`config.mk`:
```
export PLATFORM = asap7
export DESIGN_NAME = vga_sync_gen
export DESIGN_NICKNAME = d
export VERILOG_FILES = /design/src/rtl/vga_sync_gen.sv
export SDC_FILE = /design/constraint.sdc
export NUM_CORES = 1
export LEC_CHECK = 0
export BUFFER_PORTS_ARGS = -buffer_cell BUFx2_ASAP7_75t_R
export CAP_MARGIN = 40
export CELL_PAD_IN_SITES_DETAIL_PLACEMENT = 1
export CELL_PAD_IN_SITES_GLOBAL_PLACEMENT = 1
export CORE_UTILIZATION = 26
export CORNER = BC
export CTS_CLUSTER_DIAMETER = 25
export CTS_CLUSTER_SIZE = 14
export DETAILED_ROUTE_END_ITERATION = 16
export GPL_ROUTABILITY_DRIVEN = 0
export PLACE_DENSITY = 0.52
export SKIP_LAST_GASP = 1
export SLEW_MARGIN = 20
export SYNTH_ARGS = -nofsm -noshare
export SYNTH_HDL_FRONTEND = slang
export SYNTH_SLANG_ARGS = --single-unit
```
`constraint.sdc`:
```
# times in ps, capacitances in fF
create_clock -name clock_50 -period 255 [get_ports clock_50]
set_input_delay 25.5 -clock clock_50 [delete_from_list [all_inputs] [get_ports clock_50]]
set_output_delay 25.5 -clock clock_50 [all_outputs]
set_load 2 [all_outputs]
```
`src/rtl/vga_sync_gen.sv`:
```
// 640x480@60 VGA raster generator driven from the 50 MHz board clock.
// A toggle divider gives the 25 MHz pixel enable; every output is registered from the next counter values.
module vga_sync_gen #(
  parameter int H_VISIBLE = 640,
  parameter int H_FRONT   = 16,
  parameter int H_SYNC    = 96,
  parameter int H_BACK    = 48,
  parameter int V_VISIBLE = 480,
  parameter int V_FRONT   = 10,
  parameter int V_SYNC    = 2,
  parameter int V_BACK    = 33
) (
  input  logic       clock_50,
  input  logic       reset_n,
  output logic [9:0] pix_x,
  output logic [9:0] pix_y,
  output logic       video_on,
  output logic       hsync,
  output logic       vsync,
  output logic       pixel_tick,
  output logic       frame_start
);

  localparam logic [10:0] H_TOTAL  = 11'(H_VISIBLE + H_FRONT + H_SYNC + H_BACK);
  localparam logic [10:0] V_TOTAL  = 11'(V_VISIBLE + V_FRONT + V_SYNC + V_BACK);
  localparam logic [9:0]  H_LAST   = 10'(H_TOTAL - 11'd1);
  localparam logic [9:0]  V_LAST   = 10'(V_TOTAL - 11'd1);
  localparam logic [9:0]  H_VIS    = 10'(H_VISIBLE);
  localparam logic [9:0]  V_VIS    = 10'(V_VISIBLE);
  localparam logic [9:0]  HS_FIRST = 10'(H_VISIBLE + H_FRONT);
  localparam logic [9:0]  HS_LAST  = 10'(H_VISIBLE + H_FRONT + H_SYNC - 1);
  localparam logic [9:0]  VS_FIRST = 10'(V_VISIBLE + V_FRONT);
  localparam logic [9:0]  VS_LAST  = 10'(V_VISIBLE + V_FRONT + V_SYNC - 1);

  logic       tick;
  logic [9:0] h_next;
  logic [9:0] v_next;

  assign pixel_tick = tick;

  // Next raster position: holds on the idle half of the divider, advances when tick is high
  always_comb begin
    h_next = pix_x;
    v_next = pix_y;
    if (tick) begin
      if (pix_x == H_LAST) begin
        h_next = '0;
        v_next = (pix_y == V_LAST) ? '0 : pix_y + 10'd1;
      end else begin
        h_next = pix_x + 10'd1;
      end
    end
  end

  // Decodes use the next values so syncs and video_on switch on the same edge as pix_x/pix_y
  always_ff @(posedge clock_50 or negedge reset_n) begin
    if (!reset_n) begin
      tick        <= 1'b0;
      pix_x       <= H_LAST;
      pix_y       <= V_LAST;
      hsync       <= 1'b1;
      vsync       <= 1'b1;
      video_on    <= 1'b0;
      frame_start <= 1'b0;
    end else begin
      tick        <= ~tick;
      pix_x       <= h_next;
      pix_y       <= v_next;
      hsync       <= !((h_next >= HS_FIRST) && (h_next <= HS_LAST));
      vsync       <= !((v_next >= VS_FIRST) && (v_next <= VS_LAST));
      video_on    <= (h_next < H_VIS) && (v_next < V_VIS);
      frame_start <= tick && (h_next == 10'd0) && (v_next == 10'd0);
    end
  end

endmodule

```
==> impl_metrics.ini, run 1 <==
[synthesis]
synth_top_area_cell = DFFASRHQNx1
ys_seq_area_share_pct = 41.1
yosysTopAreaCellShare_pct = 41.1
syn_inst = 170
yosys_register_bits = 25
netlist_area_um2 = 23.0
ys_types = 31
async_flop_share_pct = 100
avgSynthCellArea_um2 = 0.136
ys_warn_count = 1
synth_ff_type = DFFASRHQNx1
synth_area_leaders = DFFASRHQNx1 (41%), OR3x1 (5.7%), XNOR2x2 (5.6%)

[setup_path]
r2r_setup_slack_ps = 19
worstPathCellList = OR5x1, OR5x1, BUFx6f, OA33x2, NAND2x2, AND5x1
worst-path-stages = 6
start_kind = flop
worst-path-buf-inv = 1
r2r_end = frame_start
end_kind = flop
crit_end = frame_start
crit_fanout = 26
required_ps = 279
reg2reg_depth = 6
regToRegStartpoint = pix_x[1]
cp_slowest_stage_delay_ps = 50
critPathArrivalTime_ps = 260
cp_common_cell = OR5x1
path_delay_family = simple AND/OR/NAND/NOR gates
cp_slowest_cell = DFFASRHQNx1
critPathKind = reg2reg
startpoint = pix_x[1]

[timing]
min_period_over_period_pct = 92.5
layout_setup_ws_ps = 19.1
drv_slew = 0
rsz0062_at_grt = false
tightest_slew_ps = 99.8
setup_violations = 0
hold_viol = 0
skew_ps = 4.05
finalHoldWorstSlack_ps = 9.90
tns_ps = 0
relSlewSlack_pct = 68.8
max_freq_mhz = 4240
post-route-min-period_ps = 236

[floorplan]
core_area_um2 = 85.8
start_util_pct = 26.9
std_cell_rows = 34
die_area_um2 = 130
die_y_um = 11.4
ioPinCount = 27
die_x_um = 11.4

[run_status]
outcome = complete, no violations

[route]
wl_um = 489
via_per_inst = 5.62
ant_nets = 0
wire_per_inst_um = 1.68
vias = 1634
first_pass_iters = 3
first_iter_violations = 57
drc = 0

[clock_network]
cts_max_level = 1
clock_latency_ps = 38
clock_sinks = 25
cts_tree = done
clk_pin_slew_worst_paths_ps = 34
clockBufferDepth = 2
cts_buffers = 3
clock-root-buffer = BUFx2
cts_hold_repair.buffers = 1
postCtsSetupBuffers = 0
cts_resized = 0

[worst_hold_path]
min_path_type = in2async

[final_layout]
drive_above_1_share_pct = 35.0
diodes = 0
nNetsFinal = 226
final_util_pct = 33.2
syn_to_final_growth_pct = 23.6

[placed_design]
pre_cts_ws_ps = 26.3
port_buffers = 26
hpwl_um = 377

[global_routing]
grt_pass1_wl_um = 791
grt_pass1_vias = 1585
grtUsageTotal_pct = 4.64
overflow = 0
grt_start_max_net_pins = 27

[pwr]
p_total_uw = 188
ir_drop_mv = 2.62
pwr_density_cell_mw_per_mm2 = 6620
p_leak_uw = 0.0157

[flow_run]
max_cap_violations = 0
==> synthesized netlist by cell type (5+ instances only) <==
master	instances
AO21x1	7
OR5x1	6
NOR2x1	7
OA21x2	5
DFFASRHQNx1	25
OAI21x1	7
OR3x1	15
INVx1	27
OR2x2	11
NAND2x1	5
BUFx2	11
XNOR2x2	8
OR4x1	6
==> state kept, by name (all words and copies together) (netlist names) <==
name	count
frame_start	1
hsync	1
pix_x	10
pix_y	10
pixel_tick	1
video_on	1
vsync	1
==> per-stage QoR <==
stage / instances / area [µm²]
5_1_grt: 291 / 28.5
3_3_place_gp: 286 / 27.9
3_5_place_dp: 286 / 27.9
2_1_floorplan: 194 / 24.1
4_1_cts: 291 / 28.5
6_report: 291 / 28.5
==> logic make-up after synthesis <==
logic type | after synthesis | synth area share (%)
xor gates and xnor gates | 9 | 6.27
other | 1 | 0.190
DFF | 25 | 41.1
AOI/OAI and AO/OA | 28 | 14.5
buffers and inverters | 43 | 10.7
and+or+nand+nor | 64 | 27.2
==> area by class of cell <==
type	instances	area (µm²)
tie	25	1.09
sequential	25	9.48
clock buffer	4	0.452
timing repair buffer	40	3.16
fill	508	57.3
multi-input combinational	101	11.1
tap	68	1.98
inverter	28	1.25
==> where the power goes <==
part | internal [µW] | switching [µW] | total, µW
logic | 0.542 | 6.52 | 7.07
registers | 90.7 | 0 | 90.7
clock network | 42.9 | 47.8 | 90.7
total | 134 | 54.3 | 188
==> layout by cell type, fill, tap and decap left out, drive strengths merged, types with 2 or more instances in the layout <==
master,n
OR5,6
OR3,15
OR4,6
NOR2,7
OR2,11
NOR3,2
OAI21,7
NAND3,2
OA211,2
AND4,2
INV,28
DFFASRHQN,25
AOI221,2
TIEHI,25
BUF,44
XNOR2,8
AOI211,2
AND3,3
NAND2,6
AND2,3
AO21,7
OA21,5
==> layer usage <==
metal,up-vias,wire [µm],GRT usage (%)
M1,645,-,-
M2,918,227,11.7
M3,57,224,8.65
M4,14,25,1.05
M5,0,12,1.34
M6,0,0,0
M7,-,0,0
==> how the worst min path moves through the flow <==
| stage | end | slack [ps] |
|---|---|---|
| 2_1_floorplan | hsync | -0.3 |
| 3_3_place_gp | pix_y[4] | 44 |
| 3_5_place_dp | pix_y[4] | 44 |
| 4_1_cts | pix_y[4] | 9 |
| 5_1_grt | pix_y[4] | 10 |
| 6_report | pix_y[4] | 10 |
No activity file was read; power rests on OpenSTA's default activity.
==> inputs of run 2 (changes only) <==
- ABC_AREA: default -> 1
- HOLD_SLACK_MARGIN: default -> 8.0
==> run 2 against run 1 <==
Effect of this change: combinational power up 9.2%; non-clock buffer count down 8; maximum frequency up 2.8%; largest power group unchanged.
==> impl_metrics.ini, run 2 <==
[setup_path]
r2r_end = vsync
crit_fanout = 4
required_ps = 284
end_kind = flop
reg2reg_depth = 8
regToRegStartpoint = pix_y[2]
r2r_setup_slack_ps = 26
critPathArrivalTime_ps = 258
start_kind = flop
startpoint = pix_y[2]
critPathKind = reg2reg

[route]
vias = 1671
wire_per_inst_um = 1.64
m4_length_um = 17
ant_nets = 0
via_per_inst = 5.14
first_pass_iters = 3
wl_m2_um = 232
drc = 0
first_iter_violations = 35
wl_um = 532
routed-wl-m3_um = 260

[pwr]
clockPowerShare_pct = 41.6
seqPwrFrac_pct = 53.9
power.net_switching_uw = 55.4
switching_share_pct = 32.9
power_frac_comb_pct = 4.6
intPower_uw = 113
p_total_uw = 168
ir_drop_mv = 1.81
p_leak_uw = 0.0168
pwr_density_cell_mw_per_mm2 = 5280

[timing]
rsz0062_at_grt = false
max_freq_mhz = 4360
post-route-min-period_ps = 229
tns_ps = 0
drv_slew = 0
skew_ps = 3.59
min_period_over_period_pct = 90.0
tightest_slew_ps = 98.7
setup_violations = 0
finalHoldWorstSlack_ps = 19.6
relSlewSlack_pct = 69.2
hold_viol = 0
layout_setup_ws_ps = 25.6

[final_layout]
drive_above_1_share_pct = 31.1
final_common_cell = INVx1
mostFrequentLayoutCells = INVx1 (34), BUFx2 (33), DFFASRHQNx1 (25), TIEHIx1 (25)
largestRegisters = pix_x x10, pix_y x10
nNetsFinal = 254
final_area_um2 = 31.9
diodes = 0
syn_to_final_growth_pct = 20.7

[synthesis]
synth_comb_area_leader = simple AND/OR/NAND/NOR gates
ys_types = 24
yosys_register_bits = 25
ys_seq_area_share_pct = 35.9
netlist_top_cells_count = INVx1 (34), DFFASRHQNx1 (25), NAND2x1 (24), NOR2x1 (24), OAI21x1 (11)
async_flop_share_pct = 100
avgSynthCellArea_um2 = 0.135
yosysMostFrequentCell = INVx1
syn_inst = 195
synthXorXnorAreaFrac_pct = 6.07
synth_area_leaders = DFFASRHQNx1 (36%), NAND2x1 (7.9%), NOR2x1 (7.9%)
ys_warn_count = 1
synth_top_area_cell = DFFASRHQNx1
synthAdderAreaFrac_pct = 0
synth_ff_type = DFFASRHQNx1
synth-simple-area-share_pct = 39.3
yosysTopAreaCellShare_pct = 35.9
netlist_area_um2 = 26.4
synth-compound-area-share_pct = 9.93

[global_routing]
overflow = 0
grtUsageTotal_pct = 4.65
grt_start_max_net_pins = 26
grt_pass1_wl_um = 855
grt_pass1_vias = 1706

[placed_design]
port_buffers = 26
placed_area_um2 = 31.4
pre_cts_ws_ps = 30.4
hpwl_um = 434

[clock_network]
clock_sinks = 25
clockBufferDepth = 2
cts_tree = done
cts_max_level = 1
clock_latency_ps = 39
clk_pin_slew_worst_paths_ps = 34
clock-root-buffer = BUFx2
cts_resized = 0
cts_buffers = 3

[flow_run]
max_cap_violations = 0

[run_status]
outcome = complete, no violations

[floorplan]
std_cell_rows = 37
die_x_um = 12.1
ioPinCount = 27
start_util_pct = 26.3
die_area_um2 = 146
die_y_um = 12.1
core_area_um2 = 100

[worst_hold_path]
min_path_type = in2async
[run 2: changes by cell type in the layout (fill, tap and decap cells not counted), moves of 7 or more]
cell | previous run | this run
XNOR2x2 | 8 | 0
XOR2x2 | 1 | 10
NOR2x1 | 7 | 24
NOR2x2 | 0 | 7
INVx1 | 27 | 34
OR2x2 | 11 | 0
NAND2x1 | 5 | 24
AOI21x1 | 1 | 9
OR3x1 | 15 | 0
BUFx3 | 12 | 3
[run 2: worst max-delay path by stage]
stage                        to  slack (ps)
after floorplan           vsync          42
after global placement    vsync          30
after detailed placement  vsync          30
after global routing      vsync          18
after CTS                 vsync          27
final                     vsync          26
[run 2: metal layers]
layer	global-route usage [%]	vias up	share of wire [%]
M1	-	673	-
M2	10.7	924	44
M3	9.18	50	49
M4	0.757	24	3.2
M5	2.10	0	3.9
M6	0	0	0
M7	0	-	0
[run 2: area by class of cell]
class | instances | area, µm²
Fill cell | 587 | 68.5
Multi-Input combinational cell | 125 | 14.6
Sequential cell | 25 | 9.48
Timing Repair Buffer | 32 | 2.38
Tap cell | 74 | 2.16
Inverter | 40 | 1.88
Tie cell | 25 | 1.09
Clock buffer | 4 | 0.292
[run 2: cell families (layout without fill, tap and decap cells)]
family	Yosys count	count (layout)
AND/OR/NAND/NOR	92	92
buffers and inverters	44	76
other	1	25
flip-flops	25	25
XOR/XNOR	10	10
AO/OA/AOI/OAI	23	23
[run 2: repair_timing]
action | CTS | global route
hold buffers | 2 | 1
hold endpoints to repair | 13 | 3
setup buffers | 0 | 0
[run 2: power groups by stage]
| stage | combinational (µW) | sequential, µW | clock, µW |
|---|---|---|---|
| after global placement | 6.74 | 93.7 | 0 |
| after detailed placement | 6.76 | 93.7 | 0 |
| after global routing | 8.54 | 90.7 | 76.5 |
| final | 7.72 | 90.7 | 70.0 |
| after floorplan | 2.89 | 93.7 | 0 |
| after CTS | 7.45 | 90.7 | 71.3 |
[run 2: worst max-delay path, cell delays in order (launching register included)]
cell	delay, ps
DFFASRHQNx1	60
NOR2x1	25
NAND2x1	23
NOR2x1	15
AND2x2	21
NAND3x1	9
XOR2x2	32
NOR3x1	18
NAND2x1	13
[run 2: per-stage QoR]
stage | cells | utilization, %
after floorplan | 219 | -
after global placement | 318 | 31.3
after detailed placement | 318 | 31.3
after CTS | 324 | 31.7
after global routing | 325 | 31.8
final | 325 | 31.8
==> inputs of run 3 (changes only) <==
- CORE_UTILIZATION: 26 -> 46
- PLACE_DENSITY: 0.52 -> 0.81
==> run 3 against run 2 <==
Effect of this change: global-route usage grew 2.5 points; combinational power shrank 4.7%; register-to-register slack is essentially flat; core utilization grew 25 points; hold slack lost 0.33 ps; final cell count shrank 6.8%; flip-flop and latch count is the same; power shrank 1.9%; maximum frequency grew 0.46%; sequential share of layout area grew 0.65 points; highest routed layer unchanged.
==> impl_metrics.ini, run 3 (same netlist as run 2, synthesis figures left out) <==
[setup_path]
reg2reg_depth = 7
worst-path-buf-inv = 0
end_kind = flop
r2r_end = vsync
path_delay_family = simple AND/OR/NAND/NOR gates
critPathKind = reg2reg
regToRegStartpoint = pix_x[0]
crit_fanout = 6
r2r_setup_slack_ps = 27
cp_slowest_stage_delay_ps = 64
critPathArrivalTime_ps = 253
start_kind = flop
cp_slowest_cell = DFFASRHQNx1
worstPathCellList = NOR2x2, NAND2x2, NOR3x2, NAND3x1, XOR2x2, NOR3x1, NAND2x1
required_ps = 279

[pwr]
p_leak_uw = 0.0168
ir_drop_mv = 1.60
pwr_density_cell_mw_per_mm2 = 5300

[flow_run]
max_cap_violations = 0

[timing]
relSlewSlack_pct = 70.3
drv_slew = 0
rsz0062_at_grt = false
max_freq_mhz = 4380
min_period_over_period_pct = 89.6
tightest_slew_ps = 95.0
finalHoldWorstSlack_ps = 19.3
skew_ps = 3.91
hold_viol = 0
post-route-min-period_ps = 228
setup_violations = 0
tns_ps = 0

[route]
ant_nets = 0
via_per_inst = 5.66
vias = 1716
wire_per_inst_um = 1.58
first_iter_violations = 6
drc = 0
wl_um = 478
first_pass_iters = 2

[floorplan]
ioPinCount = 27
core_area_um2 = 54.7
die_area_um2 = 91.7
start_util_pct = 48.3
die_x_um = 9.58
std_cell_rows = 27
die_y_um = 9.58

[global_routing]
grtUsageTotal_pct = 7.11
grt_start_max_net_pins = 26
grt_pass1_wl_um = 816
grt_pass1_vias = 1697
overflow = 0

[final_layout]
diodes = 0
syn_to_final_growth_pct = 18.1
mostFrequentLayoutCells = INVx1 (34), BUFx2 (32), DFFASRHQNx1 (25), TIEHIx1 (25)
nNetsFinal = 252
multiInputGateArea_um2 = 14.6
final_common_cell = INVx1
seq_area_um2 = 9.48
drive_above_1_share_pct = 30.5
nFillCells = 437
largestRegisters = pix_x x10, pix_y x10

[clock_network]
clk_pin_slew_worst_paths_ps = 32
cts_tree = done
clock_sinks = 25
cts_buffers = 3
clock-root-buffer = BUFx2
clockBufferDepth = 2
clock_latency_ps = 38
postCtsSetupBuffers = 0
cts_resized = 0
cts_max_level = 1

[placed_design]
hpwl_um = 391
port_buffers = 26

[worst_hold_path]
min_path_type = in2async

[run_status]
outcome = complete, no violations
[run 3: cell count changes in the layout (fill, tap and decap cells not counted)]
cell    previous run  this run
BUFx2             33        32
BUFx3              3         1
BUFx6f             0         1
[run 3: where the power goes]
group | switching, µW | total [µW] | internal (µW)
sequential | 0 | 90.7 | 90.7
combinational | 6.55 | 7.36 | 0.796
clock | 46.1 | 67.2 | 21.1
[run 3: per-layer routing]
metal	share of wire, %	wire [µm]	GRT usage (%)
M7	0	0	0
M6	0	0	0
M5	3.6	17	2.14
M4	5.6	27	1.64
M3	47	226	14.0
M2	43	206	16.9
[run 3: per-stage QoR]
stage                     power (µW)  worst slack (ps)  std cells  area, µm²  util, %
final                            165              26.6        303       31.2     57.0
after floorplan                 96.6              42.3        219       27.5        -
after global routing             170              15.3        303       31.2     57.0
after detailed placement         100              32.3        297       30.8     56.2
after global placement           100              33.1        297       30.8     56.2
after CTS                        166              25.7        302       31.1     56.9
[run 3: how the worst max path moves through the flow]
stage / endpoint / slack, ps / cells past startpoint / startpoint
global route: vsync / 15 / 7 / pix_x[0]
finish: vsync / 27 / 7 / pix_x[0]
global placement: vsync / 33 / 8 / pix_y[2]
CTS: vsync / 26 / 7 / pix_x[0]
detailed placement: vsync / 32 / 7 / pix_x[0]
floorplan: vsync / 42 / 7 / pix_x[0]
[run 3: cell type report]
class | instances | area share, %
well taps | 54 | 5.05
tie cells | 25 | 3.50
clock buffers | 4 | 0.935
multi-input cells | 125 | 46.8
repair buffers | 30 | 7.29
inverters | 40 | 6.03
flip-flops and latches | 25 | 30.4
[run 3: worst min-delay path, cell delays in order]
cell and delay, ps:
BUFx2 10, BUFx2 11, BUFx2 42
[run 3: repair_timing]
| action | CTS | global route |
|---|---|---|
| endpoints found under the hold margin | 13 | 1 |
| setup endpoints to repair | 0 | 0 |
| hold buffers | 1 | 1 |
